This design was run with modified .lib files in place of the original ASAP7 PDK's. Gate delays, capacitances and power were changed (see the excerpt below), so these are not the results of the original ASAP7. The PDK's .lef, .gds and wire RC files are unchanged.

==> config.mk <==
export PLATFORM = asap7
export DESIGN_NAME = imem_load_ctrl
export DESIGN_NICKNAME = d
export VERILOG_FILES = /design/src/rtl/imem_load_ctrl.sv
export SDC_FILE = /design/constraint.sdc
export NUM_CORES = 1
export LEC_CHECK = 0
export BC_NLDM_LIB_FILES = /design/modified/asap7sc7p5t_AO_RVT_FF_nldm_211120.lib /design/modified/asap7sc7p5t_INVBUF_RVT_FF_nldm_220122.lib /design/modified/asap7sc7p5t_OA_RVT_FF_nldm_211120.lib /design/modified/asap7sc7p5t_SIMPLE_RVT_FF_nldm_211120.lib /design/modified/asap7sc7p5t_SEQ_RVT_FF_nldm_220123.lib
export BUFFER_PORTS_ARGS = -buffer_cell BUFx3_ASAP7_75t_R
export CAP_MARGIN = 20
export CORE_MARGIN = 1
export CORE_UTILIZATION = 51
export CORNER = BC
export DETAILED_ROUTE_END_ITERATION = 6
export PLACE_DENSITY = 0.81
export SYNTH_ARGS = -nofsm -noshare
export SYNTH_HDL_FRONTEND = slang
export SYNTH_SLANG_ARGS = --single-unit
==> constraint.sdc <==
# times in ps, capacitances in fF
create_clock -name clock -period 270 [get_ports clock]
set_input_delay 27 -clock clock [delete_from_list [all_inputs] [get_ports clock]]
set_output_delay 27 -clock clock [all_outputs]
set_load 0.5 [all_outputs]
==> src/rtl/imem_load_ctrl.sv <==
// Boot loader: packs a byte stream (N, then 4*N little-endian payload bytes) into imem words,
// then releases the core. Optional trailing XOR checksum byte when IMEM_LOAD_CHECKSUM_EN is defined.
module imem_load_ctrl #(
   parameter int DEPTH_BYTES = 64,
   parameter int ADDR_W      = 6
) (
   input  logic              clock,
   input  logic              reset,
   input  logic [7:0]        rx_data,
   input  logic              rx_valid,
   output logic              rx_ready,
   input  logic              load_req,
   output logic              mem_we,
   output logic [ADDR_W-1:0] mem_addr,
   output logic [31:0]       mem_wdata,
   output logic              core_run,
   output logic              load_done,
   output logic              err
);

   localparam int WORDS = DEPTH_BYTES / 4;
   localparam int WCNT_W = $clog2(WORDS + 1);
   localparam logic [7:0] MAX_N = 8'(WORDS);
   localparam logic [WCNT_W-1:0] WCNT_ONE = WCNT_W'(1);

`ifdef IMEM_LOAD_CHECKSUM_EN
   typedef enum logic [2:0] {IDLE, LOAD, WRITE, CHK, RUN} state_e;
`else
   typedef enum logic [2:0] {IDLE, LOAD, WRITE, RUN} state_e;
`endif

   state_e             state_q, state_d;
   logic [WCNT_W-1:0]  n_q, n_d;
   logic [WCNT_W-1:0]  word_cnt_q, word_cnt_d;
   logic [1:0]         byte_cnt_q, byte_cnt_d;
   logic [3:0][7:0]    buf_q, buf_d;
   logic               rx_ready_q, rx_ready_d;
   logic               mem_we_q, mem_we_d;
   logic [ADDR_W-1:0]  mem_addr_q, mem_addr_d;
   logic [31:0]        mem_wdata_q, mem_wdata_d;
   logic               core_run_q, core_run_d;
   logic               load_done_q, load_done_d;
   logic               err_q, err_d;
`ifdef IMEM_LOAD_CHECKSUM_EN
   logic [7:0]         csum_q, csum_d;
`endif

   logic accept, hdr_ok, last_word;

   assign accept    = rx_valid && rx_ready_q;
   assign hdr_ok    = (rx_data != 8'd0) && (rx_data <= MAX_N);
   assign last_word = ((word_cnt_q + WCNT_ONE) == n_q);

   always_ff @(posedge clock) begin
      if (!reset) begin
         state_q     <= IDLE;
         n_q         <= '0;
         word_cnt_q  <= '0;
         byte_cnt_q  <= '0;
         buf_q       <= '0;
         rx_ready_q  <= 1'b0;
         mem_we_q    <= 1'b0;
         mem_addr_q  <= '0;
         mem_wdata_q <= '0;
         core_run_q  <= 1'b0;
         load_done_q <= 1'b0;
         err_q       <= 1'b0;
`ifdef IMEM_LOAD_CHECKSUM_EN
         csum_q      <= '0;
`endif
      end else begin
         state_q     <= state_d;
         n_q         <= n_d;
         word_cnt_q  <= word_cnt_d;
         byte_cnt_q  <= byte_cnt_d;
         buf_q       <= buf_d;
         rx_ready_q  <= rx_ready_d;
         mem_we_q    <= mem_we_d;
         mem_addr_q  <= mem_addr_d;
         mem_wdata_q <= mem_wdata_d;
         core_run_q  <= core_run_d;
         load_done_q <= load_done_d;
         err_q       <= err_d;
`ifdef IMEM_LOAD_CHECKSUM_EN
         csum_q      <= csum_d;
`endif
      end
   end

   always_comb begin
      state_d = state_q;
      case (state_q)
         IDLE:    if (accept && hdr_ok) state_d = LOAD;
         LOAD:    if (accept && (byte_cnt_q == 2'd3)) state_d = WRITE;
`ifdef IMEM_LOAD_CHECKSUM_EN
         WRITE:   state_d = last_word ? CHK : LOAD;
         CHK:     if (accept) state_d = (rx_data == csum_q) ? RUN : IDLE;
`else
         WRITE:   state_d = last_word ? RUN : LOAD;
`endif
         RUN:     if (load_req) state_d = IDLE;
         default: state_d = IDLE;
      endcase
   end

   // Outputs are registered, so they are derived from the state being entered.
   always_comb begin
      rx_ready_d  = (state_d != WRITE) && (state_d != RUN);
      mem_we_d    = (state_d == WRITE);
      core_run_d  = (state_d == RUN);
      load_done_d = (state_d == RUN) && (state_q != RUN);
      n_d         = n_q;
      word_cnt_d  = word_cnt_q;
      byte_cnt_d  = byte_cnt_q;
      buf_d       = buf_q;
      mem_addr_d  = mem_addr_q;
      mem_wdata_d = mem_wdata_q;
      err_d       = err_q;
`ifdef IMEM_LOAD_CHECKSUM_EN
      csum_d      = csum_q;
`endif
      case (state_q)
         IDLE: begin
            if (accept) begin
               if (hdr_ok) begin
                  n_d   = WCNT_W'(rx_data);
                  err_d = 1'b0;
`ifdef IMEM_LOAD_CHECKSUM_EN
                  csum_d = '0;
`endif
               end else begin
                  err_d = 1'b1;
               end
            end
         end
         LOAD: begin
            if (accept) begin
               buf_d[byte_cnt_q] = rx_data;
               byte_cnt_d        = byte_cnt_q + 2'd1;
`ifdef IMEM_LOAD_CHECKSUM_EN
               csum_d            = csum_q ^ rx_data;
`endif
               if (byte_cnt_q == 2'd3) begin
                  mem_addr_d  = ADDR_W'({word_cnt_q, 2'b00});
                  mem_wdata_d = buf_d;
               end
            end
         end
         WRITE: word_cnt_d = word_cnt_q + WCNT_ONE;
`ifdef IMEM_LOAD_CHECKSUM_EN
         CHK: if (accept && (rx_data != csum_q)) err_d = 1'b1;
`endif
         default: ;
      endcase
      // Any return to IDLE starts the next image from word 0, byte lane 0.
      if (state_d == IDLE) begin
         word_cnt_d = '0;
         byte_cnt_d = '0;
      end
   end

   assign rx_ready  = rx_ready_q;
   assign mem_we    = mem_we_q;
   assign mem_addr  = mem_addr_q;
   assign mem_wdata = mem_wdata_q;
   assign core_run  = core_run_q;
   assign load_done = load_done_q;
   assign err       = err_q;

endmodule

==> asap7_excerpts/config.mk <==
# Excerpt of asap7/config.mk
# The design's config.mk overrides what is set with ?=.
export DONT_USE_CELLS          = *x1p*_ASAP7* *xp*_ASAP7*
export DONT_USE_CELLS          += SDF* ICG*
export IO_PLACER_H             ?= M4
export IO_PLACER_V             ?= M5
export PLACE_DENSITY ?= 0.60
export MIN_ROUTING_LAYER       ?= M2
export MIN_CLK_ROUTING_LAYER   ?= M4
export MAX_ROUTING_LAYER       ?= M7
==> asap7_excerpts/tech.lef <==
# Excerpt of asap7/lef/asap7_tech_1x_201209.lef
LAYER M2
  TYPE ROUTING ;
  DIRECTION HORIZONTAL ;
  WIDTH 0.018 ;
  PITCH 0.045 0.036 ;
END M2
LAYER M3
  TYPE ROUTING ;
  DIRECTION VERTICAL ;
  PITCH 0.036 ;
  WIDTH 0.018 ;
END M3
LAYER M4
  TYPE ROUTING ;
  DIRECTION HORIZONTAL ;
  PITCH 0.048 ;
  WIDTH 0.024 ;
END M4
LAYER M5
  TYPE ROUTING ;
  DIRECTION VERTICAL ;
  PITCH 0.048 ;
  WIDTH 0.024 ;
END M5
LAYER M6
  TYPE ROUTING ;
  DIRECTION HORIZONTAL ;
  PITCH 0.064 ;
  WIDTH 0.032 ;
END M6
LAYER M7
  TYPE ROUTING ;
  DIRECTION VERTICAL ;
  PITCH 0.064 ;
  WIDTH 0.032 ;
  TYPE ROUTING ;
  DIRECTION VERTICAL ;
END M7
# Excerpt of asap7/lef/asap7sc7p5t_28_R_1x_220121a.lef
SITE asap7sc7p5t
  CLASS CORE ;
  SIZE 0.054 BY 0.270 ;
END asap7sc7p5t
==> asap7_excerpts/setRC.tcl <==
# Excerpt of asap7/setRC.tcl
# Resistance in kohm and capacitance in fF, per um of wire. Final timing uses extracted values instead.
set_layer_rc -layer M2 -resistance 4.62311E-02 -capacitance 1.84542E-01
set_layer_rc -layer M3 -resistance 3.63251E-02 -capacitance 1.53955E-01
set_layer_rc -layer M4 -resistance 2.03083E-02 -capacitance 1.89434E-01
set_layer_rc -layer M5 -resistance 1.93005E-02 -capacitance 1.71593E-01
set_layer_rc -layer M6 -resistance 1.18619E-02 -capacitance 1.76146E-01
set_layer_rc -layer M7 -resistance 1.25311E-02 -capacitance 1.47030E-01
set_wire_rc -signal -resistance 3.23151E-02 -capacitance 1.73323E-01
set_wire_rc -clock -resistance 5.13971E-02 -capacitance 1.44549E-01
==> asap7_excerpts/modified/cells.lib <==
/* modified .lib: these are not the original PDK's values */
/* Excerpt of the modified library that the flow read. Cells: for some kinds of gate, the type with
   the most total area after synthesis of the first run. It also covers part of the worst setup path
   after synthesis of the first run. Some of that path's arcs have their delay table, with only the
   index points near the path's slews and loads. Where several tables fit an arc's edges, the
   slowest sets its delay; tables that set no delay on this path are left out. Further tables are
   examples, with their first few index points only. All files have the units and conditions of the
   first. Everything else is left out. */
/* /design/modified/asap7sc7p5t_AO_RVT_FF_nldm_211120.lib (modified) */
library (asap7sc7p5t_AO_RVT_FF_nldm_211120) {
  delay_model : table_lookup;
  capacitive_load_unit (1,ff);
  leakage_power_unit : "1pW";
  time_unit : "1ps";
  voltage_unit : "1V";
  input_threshold_pct_fall : 50;
  input_threshold_pct_rise : 50;
  nom_voltage : 0.77;
  output_threshold_pct_fall : 50;
  output_threshold_pct_rise : 50;
  slew_lower_threshold_pct_fall : 10;
  slew_lower_threshold_pct_rise : 10;
  slew_upper_threshold_pct_fall : 90;
  slew_upper_threshold_pct_rise : 90;
  lu_table_template (delay_template_7x7_x1) {
    variable_1 : input_net_transition;
    variable_2 : total_output_net_capacitance;
  }
  cell (AOI21x1_ASAP7_75t_R) {
    area : 0.11664;
    leakage_power () {
      value : 98.567;
    }
    pin (Y) {
      direction : output;
      function : "(!A1 * !B) + (!A2 * !B)";
      timing () {
        related_pin : "A1";
        timing_sense : negative_unate;
        timing_type : combinational;
        cell_rise (delay_template_7x7_x1) {
          index_1 ("5, 10");
          index_2 ("0.36, 0.72, 1.44");
          values ( \
            "5.84878, 6.86428, 8.79917", \
            "6.77018, 7.89911, 9.86752" \
          );
        }
      }
    }
    pin (A1) {
      direction : input;
      capacitance : 1.58693;
      rise_capacitance : 1.5658;
      fall_capacitance : 1.58693;
    }
    pin (A2) {
      direction : input;
      capacitance : 1.39491;
      rise_capacitance : 1.39372;
      fall_capacitance : 1.39491;
    }
    pin (B) {
      direction : input;
      capacitance : 1.58927;
      rise_capacitance : 1.58927;
      fall_capacitance : 1.58609;
    }
  }
}
/* /design/modified/asap7sc7p5t_INVBUF_RVT_FF_nldm_220122.lib (modified) */
library (asap7sc7p5t_INVBUF_RVT_FF_nldm_211120) {
  lu_table_template (delay_template_7x7_x1) {
    variable_1 : input_net_transition;
    variable_2 : total_output_net_capacitance;
  }
  cell (BUFx2_ASAP7_75t_R) {
    area : 0.0729;
    leakage_power () {
      value : 118.291;
    }
    pin (Y) {
      direction : output;
      function : "A";
    }
    pin (A) {
      direction : input;
      capacitance : 0.773236;
      rise_capacitance : 0.773236;
      fall_capacitance : 0.772786;
    }
  }
  cell (BUFx4f_ASAP7_75t_R) {
    area : 0.11664;
    pin (Y) {
      direction : output;
      function : "A";
      timing () {
        related_pin : "A";
        timing_sense : positive_unate;
        timing_type : combinational;
        cell_fall (delay_template_7x7_x1) {
          index_1 ("5, 10");
          index_2 ("5.76, 11.52");
          values ( \
            "18.0074, 22.537", \
            "20.0374, 24.5585" \
          );
        }
      }
    }
    pin (A) {
      direction : input;
      capacitance : 1.46053;
      rise_capacitance : 1.46053;
      fall_capacitance : 1.45978;
    }
  }
  cell (INVx1_ASAP7_75t_R) {
    area : 0.04374;
    leakage_power () {
      value : 36.8563;
    }
    pin (Y) {
      direction : output;
      function : "!A";
      timing () {
        related_pin : "A";
        timing_sense : negative_unate;
        timing_type : combinational;
        cell_rise (delay_template_7x7_x1) {
          index_1 ("5, 10");
          index_2 ("0.72, 1.44, 2.88");
          values ( \
            "6.33211, 8.73981, 13.4545", \
            "8.13408, 10.7901, 15.4835" \
          );
        }
      }
    }
    pin (A) {
      direction : input;
      capacitance : 0.717902;
      rise_capacitance : 0.717862;
      fall_capacitance : 0.717902;
    }
  }
}
/* /design/modified/asap7sc7p5t_OA_RVT_FF_nldm_211120.lib (modified) */
library (asap7sc7p5t_OA_RVT_FF_nldm_211120) {
  lu_table_template (delay_template_7x7_x1) {
    variable_1 : input_net_transition;
    variable_2 : total_output_net_capacitance;
  }
  power_lut_template (power_template_7x7_x1) {
    variable_1 : input_transition_time;
    variable_2 : total_output_net_capacitance;
  }
  cell (OA211x2_ASAP7_75t_R) {
    area : 0.11664;
    leakage_power () {
      value : 121.956;
    }
    pin (Y) {
      direction : output;
      function : "(A1 * B * C) + (A2 * B * C)";
      timing () {
        related_pin : "B";
        timing_sense : positive_unate;
        timing_type : combinational;
        when : "(A1 * !A2 * C)";
        cell_rise (delay_template_7x7_x1) {
          index_1 ("20, 40");
          index_2 ("1.44, 2.88, 5.76");
          values ( \
            "36.3295, 40.8406, 48.337", \
            "41.5744, 46.1239, 53.7193" \
          );
        }
      }
      internal_power () {
        related_pin : "C";
        when : "(!A1 * A2 * B)";
        rise_power (power_template_7x7_x1) {
          index_1 ("5, 10, 20");
          index_2 ("1.44, 2.88, 5.76");
          values ( \
            "0.263639, 0.270531, 0.281139", \
            "0.261195, 0.267853, 0.278553", \
            "0.25816, 0.263785, 0.267066" \
          );
        }
      }
    }
    pin (A1) {
      direction : input;
      capacitance : 0.595283;
      rise_capacitance : 0.590303;
      fall_capacitance : 0.595283;
    }
    pin (A2) {
      direction : input;
      capacitance : 0.627461;
      rise_capacitance : 0.627074;
      fall_capacitance : 0.627461;
    }
    pin (B) {
      direction : input;
      capacitance : 0.480719;
      rise_capacitance : 0.480719;
      fall_capacitance : 0.47332;
    }
    pin (C) {
      direction : input;
      capacitance : 0.491987;
      rise_capacitance : 0.491987;
      fall_capacitance : 0.483056;
    }
  }
}
/* /design/modified/asap7sc7p5t_SIMPLE_RVT_FF_nldm_211120.lib (modified) */
library (asap7sc7p5t_SIMPLE_RVT_FF_nldm_250407) {
  lu_table_template (delay_template_7x7) {
    variable_1 : input_net_transition;
    variable_2 : total_output_net_capacitance;
  }
  power_lut_template (power_template_7x7) {
    variable_1 : input_transition_time;
    variable_2 : total_output_net_capacitance;
  }
  cell (AND2x2_ASAP7_75t_R) {
    area : 0.08748;
    cell_leakage_power : 88.6478;
    leakage_power () {
      value : 88.6478;
    }
    pin (Y) {
      direction : output;
      function : "(A * B)";
      timing () {
        related_pin : "A";
        timing_sense : positive_unate;
        timing_type : combinational;
        cell_rise (delay_template_7x7) {
          index_1 ("5, 10");
          index_2 ("1.44, 2.88");
          values ( \
            "17.5918, 20.604", \
            "18.766, 21.7753" \
          );
        }
      }
    }
    pin (A) {
      direction : input;
      capacitance : 0.650356;
      rise_capacitance : 0.650356;
      fall_capacitance : 0.637371;
    }
    pin (B) {
      direction : input;
      capacitance : 0.663563;
      rise_capacitance : 0.66256;
      fall_capacitance : 0.663563;
    }
  }
  cell (NAND2x1_ASAP7_75t_R) {
    area : 0.08748;
    cell_leakage_power : 81.0553;
    leakage_power () {
      value : 81.0553;
    }
    pin (Y) {
      direction : output;
      function : "(!A) + (!B)";
      timing () {
        related_pin : "A";
        timing_sense : negative_unate;
        timing_type : combinational;
        cell_fall (delay_template_7x7) {
          index_1 ("40, 80");
          index_2 ("1.44, 2.88");
          values ( \
            "16.973, 23.0686", \
            "19.7668, 27.8415" \
          );
        }
      }
      timing () {
        related_pin : "B";
        timing_sense : negative_unate;
        timing_type : combinational;
        cell_rise (delay_template_7x7) {
          index_1 ("10, 20");
          index_2 ("0.72, 1.44");
          values ( \
            "11.6278, 14.7754", \
            "14.9688, 19.1316" \
          );
        }
      }
      internal_power () {
        related_pin : "B";
        rise_power (power_template_7x7) {
          index_1 ("5, 10");
          index_2 ("0.72, 1.44, 2.88");
          values ( \
            "0.271942, 0.29732, 0.320541", \
            "0.248027, 0.270045, 0.295656" \
          );
        }
      }
    }
    pin (A) {
      direction : input;
      capacitance : 1.43504;
      rise_capacitance : 1.43504;
      fall_capacitance : 1.39026;
    }
    pin (B) {
      direction : input;
      capacitance : 1.43713;
      rise_capacitance : 1.43499;
      fall_capacitance : 1.43713;
    }
  }
  cell (NOR3x1_ASAP7_75t_R) {
    area : 0.16038;
    cell_leakage_power : 50.4262;
    leakage_power () {
      value : 50.4262;
    }
    pin (Y) {
      direction : output;
      function : "(!A * !B * !C)";
      timing () {
        related_pin : "A";
        timing_sense : negative_unate;
        timing_type : combinational;
        cell_rise (delay_template_7x7) {
          index_1 ("5, 10");
          index_2 ("0.72, 1.44, 2.88");
          values ( \
            "9.23423, 12.0754, 17.5373", \
            "11.1097, 13.9889, 19.4662" \
          );
        }
      }
    }
    pin (A) {
      direction : input;
      capacitance : 1.52134;
      rise_capacitance : 1.52134;
      fall_capacitance : 1.51635;
    }
    pin (B) {
      direction : input;
      capacitance : 1.48028;
      rise_capacitance : 1.42805;
      fall_capacitance : 1.48028;
    }
    pin (C) {
      direction : input;
      capacitance : 1.43863;
      rise_capacitance : 1.38072;
      fall_capacitance : 1.43863;
    }
  }
  cell (OR3x1_ASAP7_75t_R) {
    area : 0.08748;
    cell_leakage_power : 102.657;
    leakage_power () {
      value : 102.657;
    }
    pin (Y) {
      direction : output;
      function : "(A) + (B) + (C)";
    }
    pin (A) {
      direction : input;
      capacitance : 0.810582;
      rise_capacitance : 0.810582;
      fall_capacitance : 0.809059;
    }
    pin (B) {
      direction : input;
      capacitance : 0.760352;
      rise_capacitance : 0.74581;
      fall_capacitance : 0.760352;
    }
    pin (C) {
      direction : input;
      capacitance : 0.801372;
      rise_capacitance : 0.785122;
      fall_capacitance : 0.801372;
    }
  }
  cell (OR4x2_ASAP7_75t_R) {
    area : 0.11664;
    pin (Y) {
      direction : output;
      function : "(A) + (B) + (C) + (D)";
      timing () {
        related_pin : "D";
        timing_sense : positive_unate;
        timing_type : combinational;
        cell_fall (delay_template_7x7) {
          index_1 ("20, 40");
          index_2 ("2.88, 5.76, 11.52");
          values ( \
            "41.9841, 47.9097, 57.6201", \
            "44.9595, 50.8909, 60.6167" \
          );
        }
      }
    }
    pin (A) {
      direction : input;
      capacitance : 0.814622;
      rise_capacitance : 0.814622;
      fall_capacitance : 0.813198;
    }
    pin (B) {
      direction : input;
      capacitance : 0.761323;
      rise_capacitance : 0.746819;
      fall_capacitance : 0.761323;
    }
    pin (C) {
      direction : input;
      capacitance : 0.758487;
      rise_capacitance : 0.743364;
      fall_capacitance : 0.758487;
    }
    pin (D) {
      direction : input;
      capacitance : 0.780847;
      rise_capacitance : 0.763856;
      fall_capacitance : 0.780847;
    }
  }
  cell (TIELOx1_ASAP7_75t_R) {
    area : 0.04374;
    cell_leakage_power : 1.46794;
    leakage_power () {
      value : 1.46794;
    }
    pin (L) {
      direction : output;
      function : "0";
    }
  }
  cell (XNOR2x2_ASAP7_75t_R) {
    area : 0.16038;
    cell_leakage_power : 180.607;
    leakage_power () {
      value : 180.607;
    }
    pin (Y) {
      direction : output;
      function : "(A * B) + (!A * !B)";
      timing () {
        related_pin : "A";
        timing_sense : non_unate;
        timing_type : combinational;
        cell_rise (delay_template_7x7) {
          index_1 ("5, 10, 20");
          index_2 ("1.44, 2.88");
          values ( \
            "30.6882, 34.044", \
            "32.3982, 35.762", \
            "35.3911, 38.7505" \
          );
        }
      }
    }
    pin (A) {
      direction : input;
      capacitance : 1.56925;
      rise_capacitance : 1.55995;
      fall_capacitance : 1.56925;
    }
    pin (B) {
      direction : input;
      capacitance : 1.47079;
      rise_capacitance : 1.47079;
      fall_capacitance : 1.33141;
    }
  }
}
/* /design/modified/asap7sc7p5t_SEQ_RVT_FF_nldm_220123.lib (modified) */
library (asap7sc7p5t_SEQ_RVT_FF_nldm_220123) {
  lu_table_template (delay_template_7x7) {
    variable_1 : input_net_transition;
    variable_2 : total_output_net_capacitance;
  }
  power_lut_template (passive_power_template_7x1) {
    variable_1 : input_transition_time;
  }
  cell (DFFHQNx1_ASAP7_75t_R) {
    area : 0.2916;
    leakage_power () {
      value : 171.796;
    }
    pin (QN) {
      direction : output;
      function : "IQN";
      timing () {
        related_pin : "CLK";
        timing_sense : non_unate;
        timing_type : rising_edge;
        cell_rise (delay_template_7x7) {
          index_1 ("5, 10");
          index_2 ("2.88, 5.76");
          values ( \
            "65.0753, 79.0237", \
            "67.4305, 81.4102" \
          );
        }
      }
    }
    pin (CLK) {
      direction : input;
      capacitance : 0.673393;
      rise_capacitance : 0.667509;
      fall_capacitance : 0.673393;
      internal_power () {
        when : "(!D * !QN)";
        fall_power (passive_power_template_7x1) {
          index_1 ("5, 10");
          values ( \
            "0.554753, 0.550275" \
          );
        }
      }
    }
    pin (D) {
      direction : input;
      capacitance : 0.801542;
      rise_capacitance : 0.801542;
      fall_capacitance : 0.79884;
    }
    ff (IQN,IQNN) {
      clocked_on : "CLK";
      next_state : "!D";
    }
  }
}
Results with the modified .lib:
# Cells and area after synthesis of the first run, for the excerpt's cell types

Instances and area:

| cell                          | count | total area (sq um) |
|---|---|---|
| DFFHQNx1                      | 79    | 23.036 |
| OA211x2                       | 42    | 4.899 |
| NAND2x1                       | 42    | 3.674 |
| INVx1                         | 51    | 2.231 |
| AOI21x1                       | 18    | 2.100 |
| AND2x2                        | 18    | 1.575 |
| XNOR2x2                       | 7     | 1.123 |
| BUFx2                         | 15    | 1.094 |
| OR3x1                         | 9     | 0.787 |
| NOR3x1                        | 2     | 0.321 |
| BUFx4f                        | 2     | 0.233 |
| OR4x2                         | 1     | 0.117 |
| TIELOx1                       | 1     | 0.044 |
| types not in the excerpt (15) | 69    | 6.998 |
| all cells                     | 356   | 48.231 |

# Worst setup path after synthesis of the first run, arc by arc

OpenSTA, ideal clock, no wires.

Path type: reg-to-reg
Clock arrival at the launching flip-flop: 0.0 ps

Arc by arc:

| cell     | timing arc | transitions | input slew (ps) | fanout | output load (fF) | cell delay (ps) | output arrival (ps) |
|---|---|---|---|---|---|---|---|
| DFFHQNx1 | CLK->QN    | rise->rise  | 0.0             | 5      | 4.25             | 69.3            | 69.3 |
| NAND2x1  | A->Y       | rise->fall  | 51.3            | 2      | 1.58             | 18.4            | 87.8 |
| OR4x2    | D->Y       | fall->fall  | 23.2            | 6      | 6.71             | 50.0            | 137.8 |
| OR2x2    | B->Y       | fall->fall  | 29.9            | 1      | 1.46             | 26.1            | 163.8 |
| BUFx4f   | A->Y       | fall->fall  | 9.8             | 7      | 10.40            | 23.6            | 187.4 |
| BUFx6f   | A->Y       | fall->fall  | 19.4            | 10     | 7.89             | 22.7            | 210.1 |
| NAND2x1  | B->Y       | fall->rise  | 12.5            | 1      | 0.48             | 11.3            | 221.4 |
| OA211x2  | B->Y       | rise->rise  | 22.8            | 1      | 0.80             | 35.1            | 256.5 |

Arrival time: 256.5 ps
Data required time: 247.8 ps
Slack: -8.7 ps

Results with the modified .lib:
==> impl_results.rst, run 1 <==
.. list-table::
   :header-rows: 1

   * - Metric
     - Value
   * - Run status
     - complete, no violations
   * - Sequential group share of total power
     - 0.543
   * - Share of the yosys chip area belonging to registers
     - 0.478
   * - Startpoint type of the worst setup path
     - register
   * - Final-report hold violation count
     - 0
   * - Launch point of the worst reg-to-reg path
     - state_q[1]
   * - End of the worst register-to-register path
     - mem_wdata[24]
   * - Async set-or-reset flop fraction in the synthesized netlist
     - 0
   * - Distinct cell type count of the synthesized netlist
     - 28
   * - Area of combinational cells with multiple inputs
     - 21.4 um2
   * - Tmin final
     - 268 ps
   * - Clock tree from TritonCTS
     - built
   * - Share of total power in combinational logic
     - 0.057
   * - Fraction of post-synthesis cell area in the top cell type by area
     - 0.478
   * - Xor and xnor fraction of the mapped netlist area
     - 0.0366
   * - M4 Use GR
     - 0.0232
   * - Wire length of the first global-routing pass
     - 1360 um
   * - I/O pin count
     - 55
   * - Cell with the biggest individual delay on the critical path
     - DFFHQNx1
   * - Register clock-pin slew on the reported worst setup and hold paths
     - 39 ps
   * - Static Leak
     - 49.9 nW
   * - Library cell used as clock root buffer
     - BUFx2
   * - Compound-cell area share of the yosys netlist
     - 0.209
   * - Routed wirelength normalized by instance count
     - 1.71 um
   * - Fin crit share
     - 0.994
   * - Main flop type after synthesis
     - DFFHQNx1
   * - # fillers
     - 438
   * - Final antenna-violating net count
     - 0
   * - Cell count of the worst reg-to-reg path
     - 6
   * - Nature of the critical path endpoint
     - register
   * - VDD IR-drop max
     - 3.42 mV
   * - Vertical die dimension
     - 11.7 um
   * - Largest cells by area after synthesis
     - DFFHQNx1 (48%), OA211x2 (10%), NAND2x1 (7.6%)
   * - DR pass1 iterations
     - 3
   * - Power share of the clock group
     - 0.399
   * - CP arrival
     - 318 ps
   * - Cell type group with the largest total delay on the critical path
     - simple AND/OR/NAND/NOR gates
   * - Inserted Clock Buffers
     - 9
   * - Critical path peak fanout
     - 7
   * - Drt initial violations
     - 101
   * - Pwr per Cell Area
     - 10600 nW/um2
   * - Adder-cell share of the synthesized area
     - 0
   * - Die X-Extent
     - 11.7 um
   * - Highest attainable clock frequency
     - 3.73 GHz
   * - Clock insertion delay at the later pin of the skew report
     - 65 ps
   * - RSZ-0062 raised after global routing
     - yes
   * - Post-layout util
     - 0.637
   * - Syn Std Cell Area
     - 48.2 um2
   * - Slew at the pin with the worst max-slew slack
     - 112 ps
   * - Worst clock skew
     - 6.28 ps
   * - Synth-to-layout area growth
     - 20.7%
   * - Clock sink count
     - 79
   * - Capturing instance or port of the critical path
     - mem_wdata[24]
   * - Footprint of the flip-flops and latches
     - 23.1 um2
   * - Via count normalized by instance count
     - 6.31
   * - Number of antenna repair diodes
     - 0
   * - Cell chain of the critical path
     - NAND2x1 > OR4x2 > NOR2x2 > BUFx6f > AND2x2 > OA21x2
   * - Final Max Tran Viols
     - 0
   * - Post-detailed-route DRC marker count
     - 0
   * - Int Pwr
     - 0.000409 W
   * - Required time of the critical path
     - 320 ps
   * - Initial Utilization
     - 0.528
   * - Class of the most critical hold timing path
     - in -> reg
   * - Via count of the first global-routing pass
     - 3014
   * - Remaining Overflow, GRT
     - 0
   * - Number of buffers inserted by port buffering
     - 52
   * - Count of mapped cells out of synthesis
     - 356
   * - RD Place Congestion
     - 0.523
   * - Core outline area
     - 91.3 um2
   * - Number of nets in the layout
     - 444
   * - Main combinational cell family by area after synthesis
     - compound AO/OA/AOI/OAI gates
   * - Layout cell share with drive strength beyond 1
     - 0.459
   * - Category of the most critical setup path
     - reg -> reg
   * - Setup slack, reg-to-reg
     - 2 ps
   * - Library cell occupying the most area in the post-synthesis netlist
     - DFFHQNx1
   * - Most heavily used metal layer in global routing
     - M2
   * - Die area
     - 137 um2
   * - Stages on the worst setup path
     - 6
   * - Max Buffers Root-to-Sink
     - 2
   * - Total GRT Usage
     - 0.0773
   * - NetSw
     - 0.000210 W
   * - Sum of routed wire length over all layers
     - 866 um
   * - Number of synthesized register bits
     - 79
   * - Yosys warnings
     - 1
   * - Max Cap Violations
     - 0
   * - Total buffers and inverters traversed by the critical path
     - 1
   * - Maximum number of pins on one net before global-route repair
     - 55
   * - Total number of vias
     - 3194
   * - Deepest level of the CTS H-tree
     - 3
   * - Post-DP HPWL
     - 615 um
   * - Area share of and/or/nand/nor cells after synthesis
     - 0.181
   * - Site Rows
     - 35
   * - Headroom to the max-slew limit
     - 0.649
   * - Endpoints failing setup
     - 0
   * - M2 layer usage reported by global route
     - 0.172
   * - GR Layer Usage M3
     - 0.150
   * - Longest individual stage delay on the worst path
     - 75 ps
   * - Net switching share of the total power
     - 0.339
   * - Critical path origin
     - state_q[1]
   * - Post-synthesis area per instance
     - 0.135 um2
   * - Total negative setup slack
     - 0 ps
==> placed cells by master (no fill, tap or decap), types with 5 or more instances in the layout <==
master and count:
OR3x1 8, AND3x1 7, AOI21x1 18, NAND2x1 40
XNOR2x2 7, AND2x2 13, OA21x2 10, DFFHQNx1 75
INVx1 53, BUFx6f 9, OA211x2 42, AND2x4 5
BUFx3 71, BUFx2 19, AO21x1 18
==> tightest hold or removal path, stage by stage <==
cell,delay [ps]
BUFx2,13
BUFx3,21
OAI21x1,20
AOI21x1,7
==> worst min-delay path by stage <==
stage                  start             to  slack (ps)  cells past startpoint
2_1_floorplan     rx_data[3]  mem_wdata[27]          31                      2
3_3_place_gp   mem_wdata[27]  mem_wdata[27]          54                      1
3_5_place_dp   mem_wdata[28]  mem_wdata[28]          54                      1
4_1_cts           rx_data[4]  mem_wdata[28]           2                      4
5_1_grt           rx_data[4]  mem_wdata[28]           4                      4
6_report          rx_data[4]  mem_wdata[28]           4                      4
==> layout make-up <==
class / instances / area share
Multi-Input combinational cell: 199 / 0.368
Sequential cell: 79 / 0.397
Clock inverter: 6 / 0.00726
Tap cell: 70 / 0.0351
Timing Repair Buffer: 90 / 0.142
Inverter: 51 / 0.0383
Clock buffer: 9 / 0.0113
Tie cell: 2 / 0.00150
==> repair_timing <==
action | CTS | global route
hold endpoints to repair | 31 | 0
hold buffers | 9 | 0
gates cloned | 0 | 2
pin swaps | 2 | 21
resized for setup | 3 | 13
setup buffers | 0 | 4
setup endpoints to repair | 13 | 43
==> sequential cells by signal, summed over array words and instances, names as in the netlist <==
| signal | flops |
|---|---|
| byte_cnt_q | 2 |
| word_cnt_q | 5 |
| mem_wdata | 32 |
| mem_addr | 4 |
| mem_we | 1 |
| err | 1 |
| buf_q | 24 |
| state_q | 2 |
| rx_ready | 1 |
| load_done | 1 |
| core_run | 1 |
| n_q | 5 |
==> synthesized netlist by cell type (2+ instances only) <==
master	n
DFFHQNx1	79
INVx1	51
NAND2x1	42
OA211x2	42
AND2x2	18
AO21x1	18
AOI21x1	18
BUFx2	15
OA21x2	10
OR3x1	9
BUFx3	8
AND3x1	7
XNOR2x2	7
AND4x1	5
XOR2x2	4
OAI21x1	3
OR2x2	3
OR4x1	3
BUFx4f	2
BUFx6f	2
NOR2x1	2
NOR3x1	2
==> cell families after synthesis <==
logic type,Yosys count
flops,79
compound gates,92
xor+xnor,11
buf+inv,78
simple gates,95
other cells,1
==> power groups by stage <==
stage               Combinational, W  Sequential (W)  Clock [W]
CTS                        0.0000343        0.000336   0.000247
floorplan                  0.0000186        0.000349          0
detailed placement         0.0000310        0.000349          0
global placement           0.0000308        0.000349          0
global route               0.0000369        0.000337   0.000262
finish                     0.0000354        0.000336   0.000247
==> per-layer routing <==
| metal | part of all wire | wire length [um] |
|---|---|---|
| M4 | 0.10 | 89 |
| M7 | 0 | 0 |
| M3 | 0.47 | 403 |
| M5 | 0.050 | 43 |
| M6 | 0 | 0 |
| M2 | 0.38 | 330 |
==> per-stage QoR <==
| step | cell area [um2] | setup WS, ps | hold WS, ps | power, W | cells |
|---|---|---|---|---|---|
| 2_1_floorplan | 48.6 | -5.17 | 31.1 | 0.000367 | 357 |
| 6_report | 58.2 | 1.62 | 4.35 | 0.000619 | 506 |
| 4_1_cts | 56.9 | 0.0642 | 1.99 | 0.000618 | 500 |
| 3_3_place_gp | 55.2 | 0.175 | 54.4 | 0.000380 | 476 |
| 3_5_place_dp | 55.2 | -5.03 | 54.4 | 0.000380 | 476 |
| 5_1_grt | 58.2 | -5.04 | 3.91 | 0.000635 | 506 |
(Power assumes the default switching activity.)
==> run 2, diff against run 1 <==
CTS_BUF_LIST = BUFx16f_ASAP7_75t_R   (was default)
Results with the modified .lib:
==> run 2 against run 1 <==
Largest cell class unchanged. Sequential power about the same. Power up 51%. Die area unchanged. Cell area up 0.58%. Global-route usage about the same. Clock power up 130%. Combinational power down 12%. Worst setup slack better by 4.9 ps. Critical path type unchanged. Register-to-register slack better by 5 ps. Sequential cell count unchanged.
==> impl_results.rst, run 2 (same netlist as run 1, synthesis figures left out) <==
.. list-table::
   :header-rows: 1

   * - Metric
     - Value
   * - Run status
     - complete, no violations (unchanged)
   * - Number of nets in the layout
     - 429 (was 444)
   * - Highest attainable clock frequency
     - 3.80 GHz (was 3.73 GHz)
   * - Fin crit share
     - 0.976 (was 0.994)
   * - RD Place Congestion
     - 0.523 (unchanged)
   * - VDD IR-drop max
     - 7.09 mV (was 3.42 mV)
   * - Int Pwr
     - 0.000680 W (was 0.000409 W)
   * - Core outline area
     - 91.3 um2 (unchanged)
   * - Synth-to-layout area growth
     - 21.4% (was 20.7%)
   * - Headroom to the max-slew limit
     - 0.651 (was 0.649)
   * - Die area
     - 137 um2 (unchanged)
   * - NetSw
     - 0.000255 W (was 0.000210 W)
   * - Slew at the pin with the worst max-slew slack
     - 112 ps (about the same)
   * - Critical path peak fanout
     - 16 (was 7)
   * - Clock tree from TritonCTS
     - built (unchanged)
   * - Pwr per Cell Area
     - 16000 nW/um2 (was 10600 nW/um2)
   * - RSZ-0062 raised after global routing
     - no (was yes)
   * - Static Leak
     - 50.9 nW (was 49.9 nW)
   * - Sum of routed wire length over all layers
     - 852 um (was 866 um)
   * - Placed Instance Area
     - 55.2 um2 (unchanged)
   * - Remaining Overflow, GRT
     - 0 (unchanged)
   * - Capturing instance or port of the critical path
     - buf_q[15] (was mem_wdata[24])
   * - Wire length of the first global-routing pass
     - 1370 um (was 1360 um)
   * - Area of combinational cells with multiple inputs
     - 20.7 um2 (was 21.4 um2)
   * - # fillers
     - 429 (was 438)
   * - Drt initial violations
     - 119 (was 101)
   * - Library cell used as clock root buffer
     - BUFx16f (was BUFx2)
   * - Category of the most critical setup path
     - reg -> reg (unchanged)
   * - Startpoint type of the worst setup path
     - register (unchanged)
   * - Launch point of the worst reg-to-reg path
     - state_q[1] (unchanged)
   * - Max Cap Violations
     - 0 (unchanged)
   * - Final-report hold violation count
     - 0 (unchanged)
   * - Clock sink count
     - 79 (unchanged)
   * - Flip-flop count of the largest register after layout
     - 32 (unchanged)
   * - Footprint of the flip-flops and latches
     - 23.1 um2 (unchanged)
   * - Class of the most critical hold timing path
     - in -> reg (unchanged)
   * - Net switching share of the total power
     - 0.273 (was 0.339)
   * - Number of antenna repair diodes
     - 0 (unchanged)
   * - Cell count of the worst reg-to-reg path
     - 5 (was 6)
   * - Hold buffer count at cts
     - 0 (was 9)
   * - Critical path origin
     - state_q[1] (unchanged)
   * - Share of total power in combinational logic
     - 0.033 (was 0.057)
   * - Setup slack, reg-to-reg
     - 6 ps (was 2 ps)
   * - Total negative setup slack
     - 0 ps (unchanged)
   * - Max Buffers Root-to-Sink
     - 2 (unchanged)
   * - Sequential group share of total power
     - 0.362 (was 0.543)
   * - Most common library cell in the layout ignoring fill and taps
     - DFFHQNx1 (unchanged)
   * - Initial Utilization
     - 0.528 (unchanged)
   * - Tmin final
     - 264 ps (was 268 ps)
   * - Total GRT Usage
     - 0.0774 (was 0.0773)
   * - Number of buffers inserted by port buffering
     - 52 (unchanged)
   * - Total number of vias
     - 3173 (was 3194)
   * - End of the worst register-to-register path
     - buf_q[15] (was mem_wdata[24])
   * - Maximum number of pins on one net before global-route repair
     - 55 (unchanged)
   * - Required time of the critical path
     - 302 ps (was 320 ps)
   * - Vertical die dimension
     - 11.7 um (unchanged)
   * - Power after layout
     - 0.000935 W (was 0.000619 W)
   * - Routed wirelength normalized by instance count
     - 1.74 um (was 1.71 um)
   * - Final antenna-violating net count
     - 0 (unchanged)
   * - Via count normalized by instance count
     - 6.46 (was 6.31)
   * - Deepest level of the CTS H-tree
     - 3 (unchanged)
   * - Commonest cells after routing, fill and taps aside
     - DFFHQNx1 (75), BUFx3 (68), INVx1 (53), NAND2x1 (42), OA211x2 (42) (was DFFHQNx1 (75), BUFx3 (71), INVx1 (53), OA211x2 (42), NAND2x1 (40))
   * - Inserted Clock Buffers
     - 9 (unchanged)
   * - Final Max Tran Viols
     - 0 (unchanged)
   * - Site Rows
     - 35 (unchanged)
   * - DR pass1 iterations
     - 4 (was 3)
   * - Via count of the first global-routing pass
     - 2994 (was 3014)
   * - I/O pin count
     - 55 (unchanged)
   * - Worst clock skew
     - 3.13 ps (was 6.28 ps)
   * - Post-detailed-route DRC marker count
     - 0 (unchanged)
   * - Register clock-pin slew on the reported worst setup and hold paths
     - 11 ps (was 39 ps)
   * - Post-DP HPWL
     - 615 um (unchanged)
   * - Clock insertion delay at the later pin of the skew report
     - 48 ps (was 65 ps)
   * - Die X-Extent
     - 11.7 um (unchanged)
   * - Final instance area
     - 58.5 um2 (was 58.2 um2)
   * - CP arrival
     - 296 ps (was 318 ps)
   * - Endpoints failing setup
     - 0 (unchanged)
   * - Layout cell share with drive strength beyond 1
     - 0.432 (was 0.459)
   * - Power share of the clock group
     - 0.605 (was 0.399)
   * - Nature of the critical path endpoint
     - register (unchanged)
[run 2: changes by cell type in the layout (fill, tap and decap cells not counted), sizes merged]
cell and change:
BUF -14, NAND2 -1
[run 2: final cells by class]
cell class	instances	area share
clock inverter	6	0.00722
timing repair buffer	76	0.122
clock buffer	9	0.0493
tie	2	0.00149
inverter	51	0.0381
sequential	79	0.395
multi-input combinational	198	0.353
tap	70	0.0349
[run 2: worst min path at each step]
stage | cells past startpoint | from | end | slack (ps)
finish | 3 | rx_data[3] | mem_wdata[27] | 3
CTS | 3 | rx_data[3] | mem_wdata[27] | 1
detailed placement | 1 | mem_wdata[28] | mem_wdata[28] | 54
global placement | 1 | mem_wdata[27] | mem_wdata[27] | 54
floorplan | 2 | rx_data[3] | mem_wdata[27] | 31
global route | 3 | rx_data[3] | mem_wdata[27] | 5
[run 2: power groups by stage]
stage / Clock (W) / Combinational (W) / Sequential (W)
2_1_floorplan: 0 / 0.0000186 / 0.000349
3_3_place_gp: 0 / 0.0000308 / 0.000349
3_5_place_dp: 0 / 0.0000310 / 0.000349
4_1_cts: 0.000567 / 0.0000311 / 0.000338
5_1_grt: 0.000580 / 0.0000324 / 0.000338
6_report: 0.000565 / 0.0000310 / 0.000338
[run 2: per-stage QoR]
stage               setup slack, ps  instances  utilization  hold WS, ps
floorplan                     -5.17        357            -         31.1
global placement              0.175        476        0.604         54.4
detailed placement            -5.03        476        0.604         54.4
CTS                            3.01        491        0.640         1.45
global route                  0.285        491        0.641         4.65
finish                         6.50        491        0.641         2.68
[run 2: timing repair]
item	4_1_cts	5_1_grt
gates resized for setup	2	2
setup buffers	0	0
pin swaps	0	1
endpoints found under the setup margin	3	9
endpoints found under the hold margin	0	0
[run 2: critical path, cell delays in order (launching register included)]
cell and delay, ps:
DFFHQNx1 66, NAND2x1 19, OR4x2 49, OR2x2 48
NAND2x1 24, OA211x2 36
[run 2: routing by layer]
layer  GRT usage  vias to the layer above  routed length, um
M4        0.0232                       38                 85
M2         0.172                     1684                324
M7             0                        -                  0
M5        0.0307                        0                 39
M3         0.153                      165                402
M6             0                        0                  0
M1             -                     1286                  -
==> run 3, diff against run 2 <==
CORE_UTILIZATION = 27   (was 51)
PLACE_DENSITY = 0.5   (was 0.81)
clock period = 330 ps   (was 270 ps; I/O delays follow)
Results with the modified .lib:
==> run 3 against run 2 <==
Cell area decreased by 1.8%. Routed wire length increased by 13%. Clock-buffer cell count unchanged. Sequential share of layout area increased by 0.64 points. Clock skew increased by 1.1 ps. Sequential power decreased by 18%. Die area increased by 72%. Non-clock buffer count decreased by 17. Sequential cell count unchanged. Combinational power decreased by 18%. First-iteration DRC count decreased by 18%.
==> impl_results.rst, run 3 (same netlist as run 1, synthesis figures left out) <==
.. list-table::
   :header-rows: 1

   * - Metric
     - Value
   * - Worst clock skew
     - 4.19 ps (was 3.13 ps)
   * - Highest attainable clock frequency
     - 3.30 GHz (was 3.80 GHz)
   * - Hold buffer count at cts
     - 0 (unchanged)
   * - Critical path peak fanout
     - 16 (unchanged)
   * - Clock insertion delay at the later pin of the skew report
     - 50 ps (was 48 ps)
   * - Die X-Extent
     - 15.4 um (was 11.7 um)
   * - Total negative setup slack
     - 0 ps (unchanged)
   * - Max Buffers Root-to-Sink
     - 2 (unchanged)
   * - Wire length of the first global-routing pass
     - 1490 um (was 1370 um)
   * - Most common library cell in the layout ignoring fill and taps
     - DFFHQNx1 (unchanged)
   * - Inserted Clock Buffers
     - 9 (unchanged)
   * - Number of nets in the layout
     - 412 (was 429)
   * - Core outline area
     - 176 um2 (was 91.3 um2)
   * - M2 Wirelength
     - 433 um (was 324 um)
   * - Pwr per Cell Area
     - 13300 nW/um2 (was 16000 nW/um2)
   * - Nature of the critical path endpoint
     - register (unchanged)
   * - Number of gates resized after cts
     - 0 (was 2)
   * - M4 wire len
     - 82 um (was 85 um)
   * - DR pass1 iterations
     - 4 (unchanged)
   * - Power after layout
     - 0.000764 W (was 0.000935 W)
   * - Launch point of the worst reg-to-reg path
     - state_q[1] (unchanged)
   * - Clock tree from TritonCTS
     - built (unchanged)
   * - Static Leak
     - 46.1 nW (was 50.9 nW)
   * - Register clock-pin slew on the reported worst setup and hold paths
     - 12 ps (was 11 ps)
   * - Startpoint type of the worst setup path
     - register (unchanged)
   * - Post-detailed-route DRC marker count
     - 0 (unchanged)
   * - # fillers
     - 815 (was 429)
   * - I/O pin count
     - 55 (unchanged)
   * - Run status
     - complete, no violations (unchanged)
   * - Commonest cells after routing, fill and taps aside
     - DFFHQNx1 (79), BUFx3 (56), INVx1 (52), NAND2x1 (42), OA211x2 (42) (was DFFHQNx1 (75), BUFx3 (68), INVx1 (53), NAND2x1 (42), OA211x2 (42))
   * - Clock sink count
     - 79 (unchanged)
   * - Maximum number of pins on one net before global-route repair
     - 41 (was 55)
   * - Critical path origin
     - state_q[1] (unchanged)
   * - Class of the most critical hold timing path
     - in -> reg (unchanged)
   * - Drt initial violations
     - 97 (was 119)
   * - Worst Min Path Start
     - rx_data[3] (unchanged)
   * - Total GRT Usage
     - 0.0522 (was 0.0774)
   * - Endpoints failing setup
     - 0 (unchanged)
   * - Routed wirelength normalized by instance count
     - 1.92 um (was 1.74 um)
   * - Final Max Tran Viols
     - 0 (unchanged)
   * - RD Place Congestion
     - 0.535 (was 0.523)
   * - Tmin final
     - 303 ps (was 264 ps)
   * - Sum of routed wire length over all layers
     - 964 um (was 852 um)
   * - Remaining Overflow, GRT
     - 0 (unchanged)
   * - Deepest level of the CTS H-tree
     - 3 (unchanged)
   * - Vertical die dimension
     - 15.4 um (was 11.7 um)
   * - Layout cell share with drive strength beyond 1
     - 0.396 (was 0.432)
   * - Placed Instance Area
     - 54.2 um2 (was 55.2 um2)
   * - RSZ-0062 raised after global routing
     - no (unchanged)
   * - Final-report hold violation count
     - 0 (unchanged)
   * - Max Cap Violations
     - 0 (unchanged)
   * - CP arrival
     - 333 ps (was 296 ps)
   * - Least setup slack across all paths after layout
     - 27.2 ps (was 6.50 ps)
   * - Dpl ws
     - 33.5 ps (was -5.03 ps)
   * - Wire length on M3
     - 421 um (was 402 um)
   * - Via count of the first global-routing pass
     - 2854 (was 2994)
   * - Final antenna-violating net count
     - 0 (unchanged)
   * - Setup fix buffers added after clock tree synthesis
     - 0 (unchanged)
   * - Fin crit share
     - 0.917 (was 0.976)
   * - Slew at the pin with the worst max-slew slack
     - 139 ps (was 112 ps)
   * - Via count normalized by instance count
     - 6.16 (was 6.46)
   * - Number of buffers inserted by port buffering
     - 52 (unchanged)
   * - VDD IR-drop max
     - 4.64 mV (was 7.09 mV)
   * - Total number of vias
     - 3090 (was 3173)
   * - Category of the most critical setup path
     - reg -> reg (unchanged)
   * - Library cell used as clock root buffer
     - BUFx16f (unchanged)
   * - Number of antenna repair diodes
     - 0 (unchanged)
   * - Final instance area
     - 57.5 um2 (was 58.5 um2)
   * - Die area
     - 236 um2 (was 137 um2)
   * - Headroom to the max-slew limit
     - 0.567 (was 0.651)
   * - Synth-to-layout area growth
     - 19.1% (was 21.4%)
   * - Required time of the critical path
     - 360 ps (was 302 ps)
   * - Initial Utilization
     - 0.273 (was 0.528)
   * - Site Rows
     - 49 (was 35)
   * - Flip-flop count of the largest register after layout
     - 32 (unchanged)
   * - Post-DP HPWL
     - 654 um (was 615 um)
==> run 3: final timing paths <==
kind	end	slack [ps]	depth (start not counted)
hold / removal	mem_wdata[27]	10	3
hold reg to reg	mem_wdata[28]	56	1
setup reg to reg	buf_q[0]	27	5
setup / recovery	buf_q[0]	27	5
==> run 3: critical path: stages (launching register included) <==
cell and delay, ps:
DFFHQNx1 77, NAND2x1 19, OR3x1 35, OR3x1 73, NAND2x1 33, OA211x2 39
==> run 3: cell type report <==
type / instances / area (um2) / area share
multi-input combinational: 198 / 20.6 / 0.359
inverter: 51 / 2.23 / 0.0388
sequential: 79 / 23.0 / 0.401
clock buffer: 9 / 2.89 / 0.0502
timing repair buffer: 59 / 5.34 / 0.0929
clock inverter: 6 / 0.423 / 0.00736
tap: 98 / 2.86 / 0.0497
tie: 2 / 0.0875 / 0.00152
==> run 3: power breakdown <==
part | total (W) | leakage (nW) | switching, W | internal (W)
logic | 0.0000254 | 27.0 | 0.0000158 | 0.00000961
registers | 0.000277 | 14.8 | 0.00000102 | 0.000276
clock network | 0.000462 | 4.31 | 0.000192 | 0.000270
total | 0.000764 | 46.1 | 0.000209 | 0.000556
==> run 3: layer usage <==
| metal | up-vias | part of all wire | GRT usage |
|---|---|---|---|
| M1 | 1252 | - | - |
| M5 | 0 | 0.027 | 0.0159 |
| M4 | 33 | 0.085 | 0.0266 |
| M2 | 1653 | 0.45 | 0.124 |
| M3 | 152 | 0.44 | 0.0911 |
| M6 | 0 | 0 | 0 |
| M7 | - | 0 | 0 |
==> run 3: stage by stage <==
stage	cells	hold slack, ps	util
3_3_place_gp	487	54.2	0.307
3_5_place_dp	487	54.6	0.307
5_1_grt	502	9.19	0.326
6_report	502	9.85	0.326
2_1_floorplan	357	37.1	-
4_1_cts	502	7.39	0.326
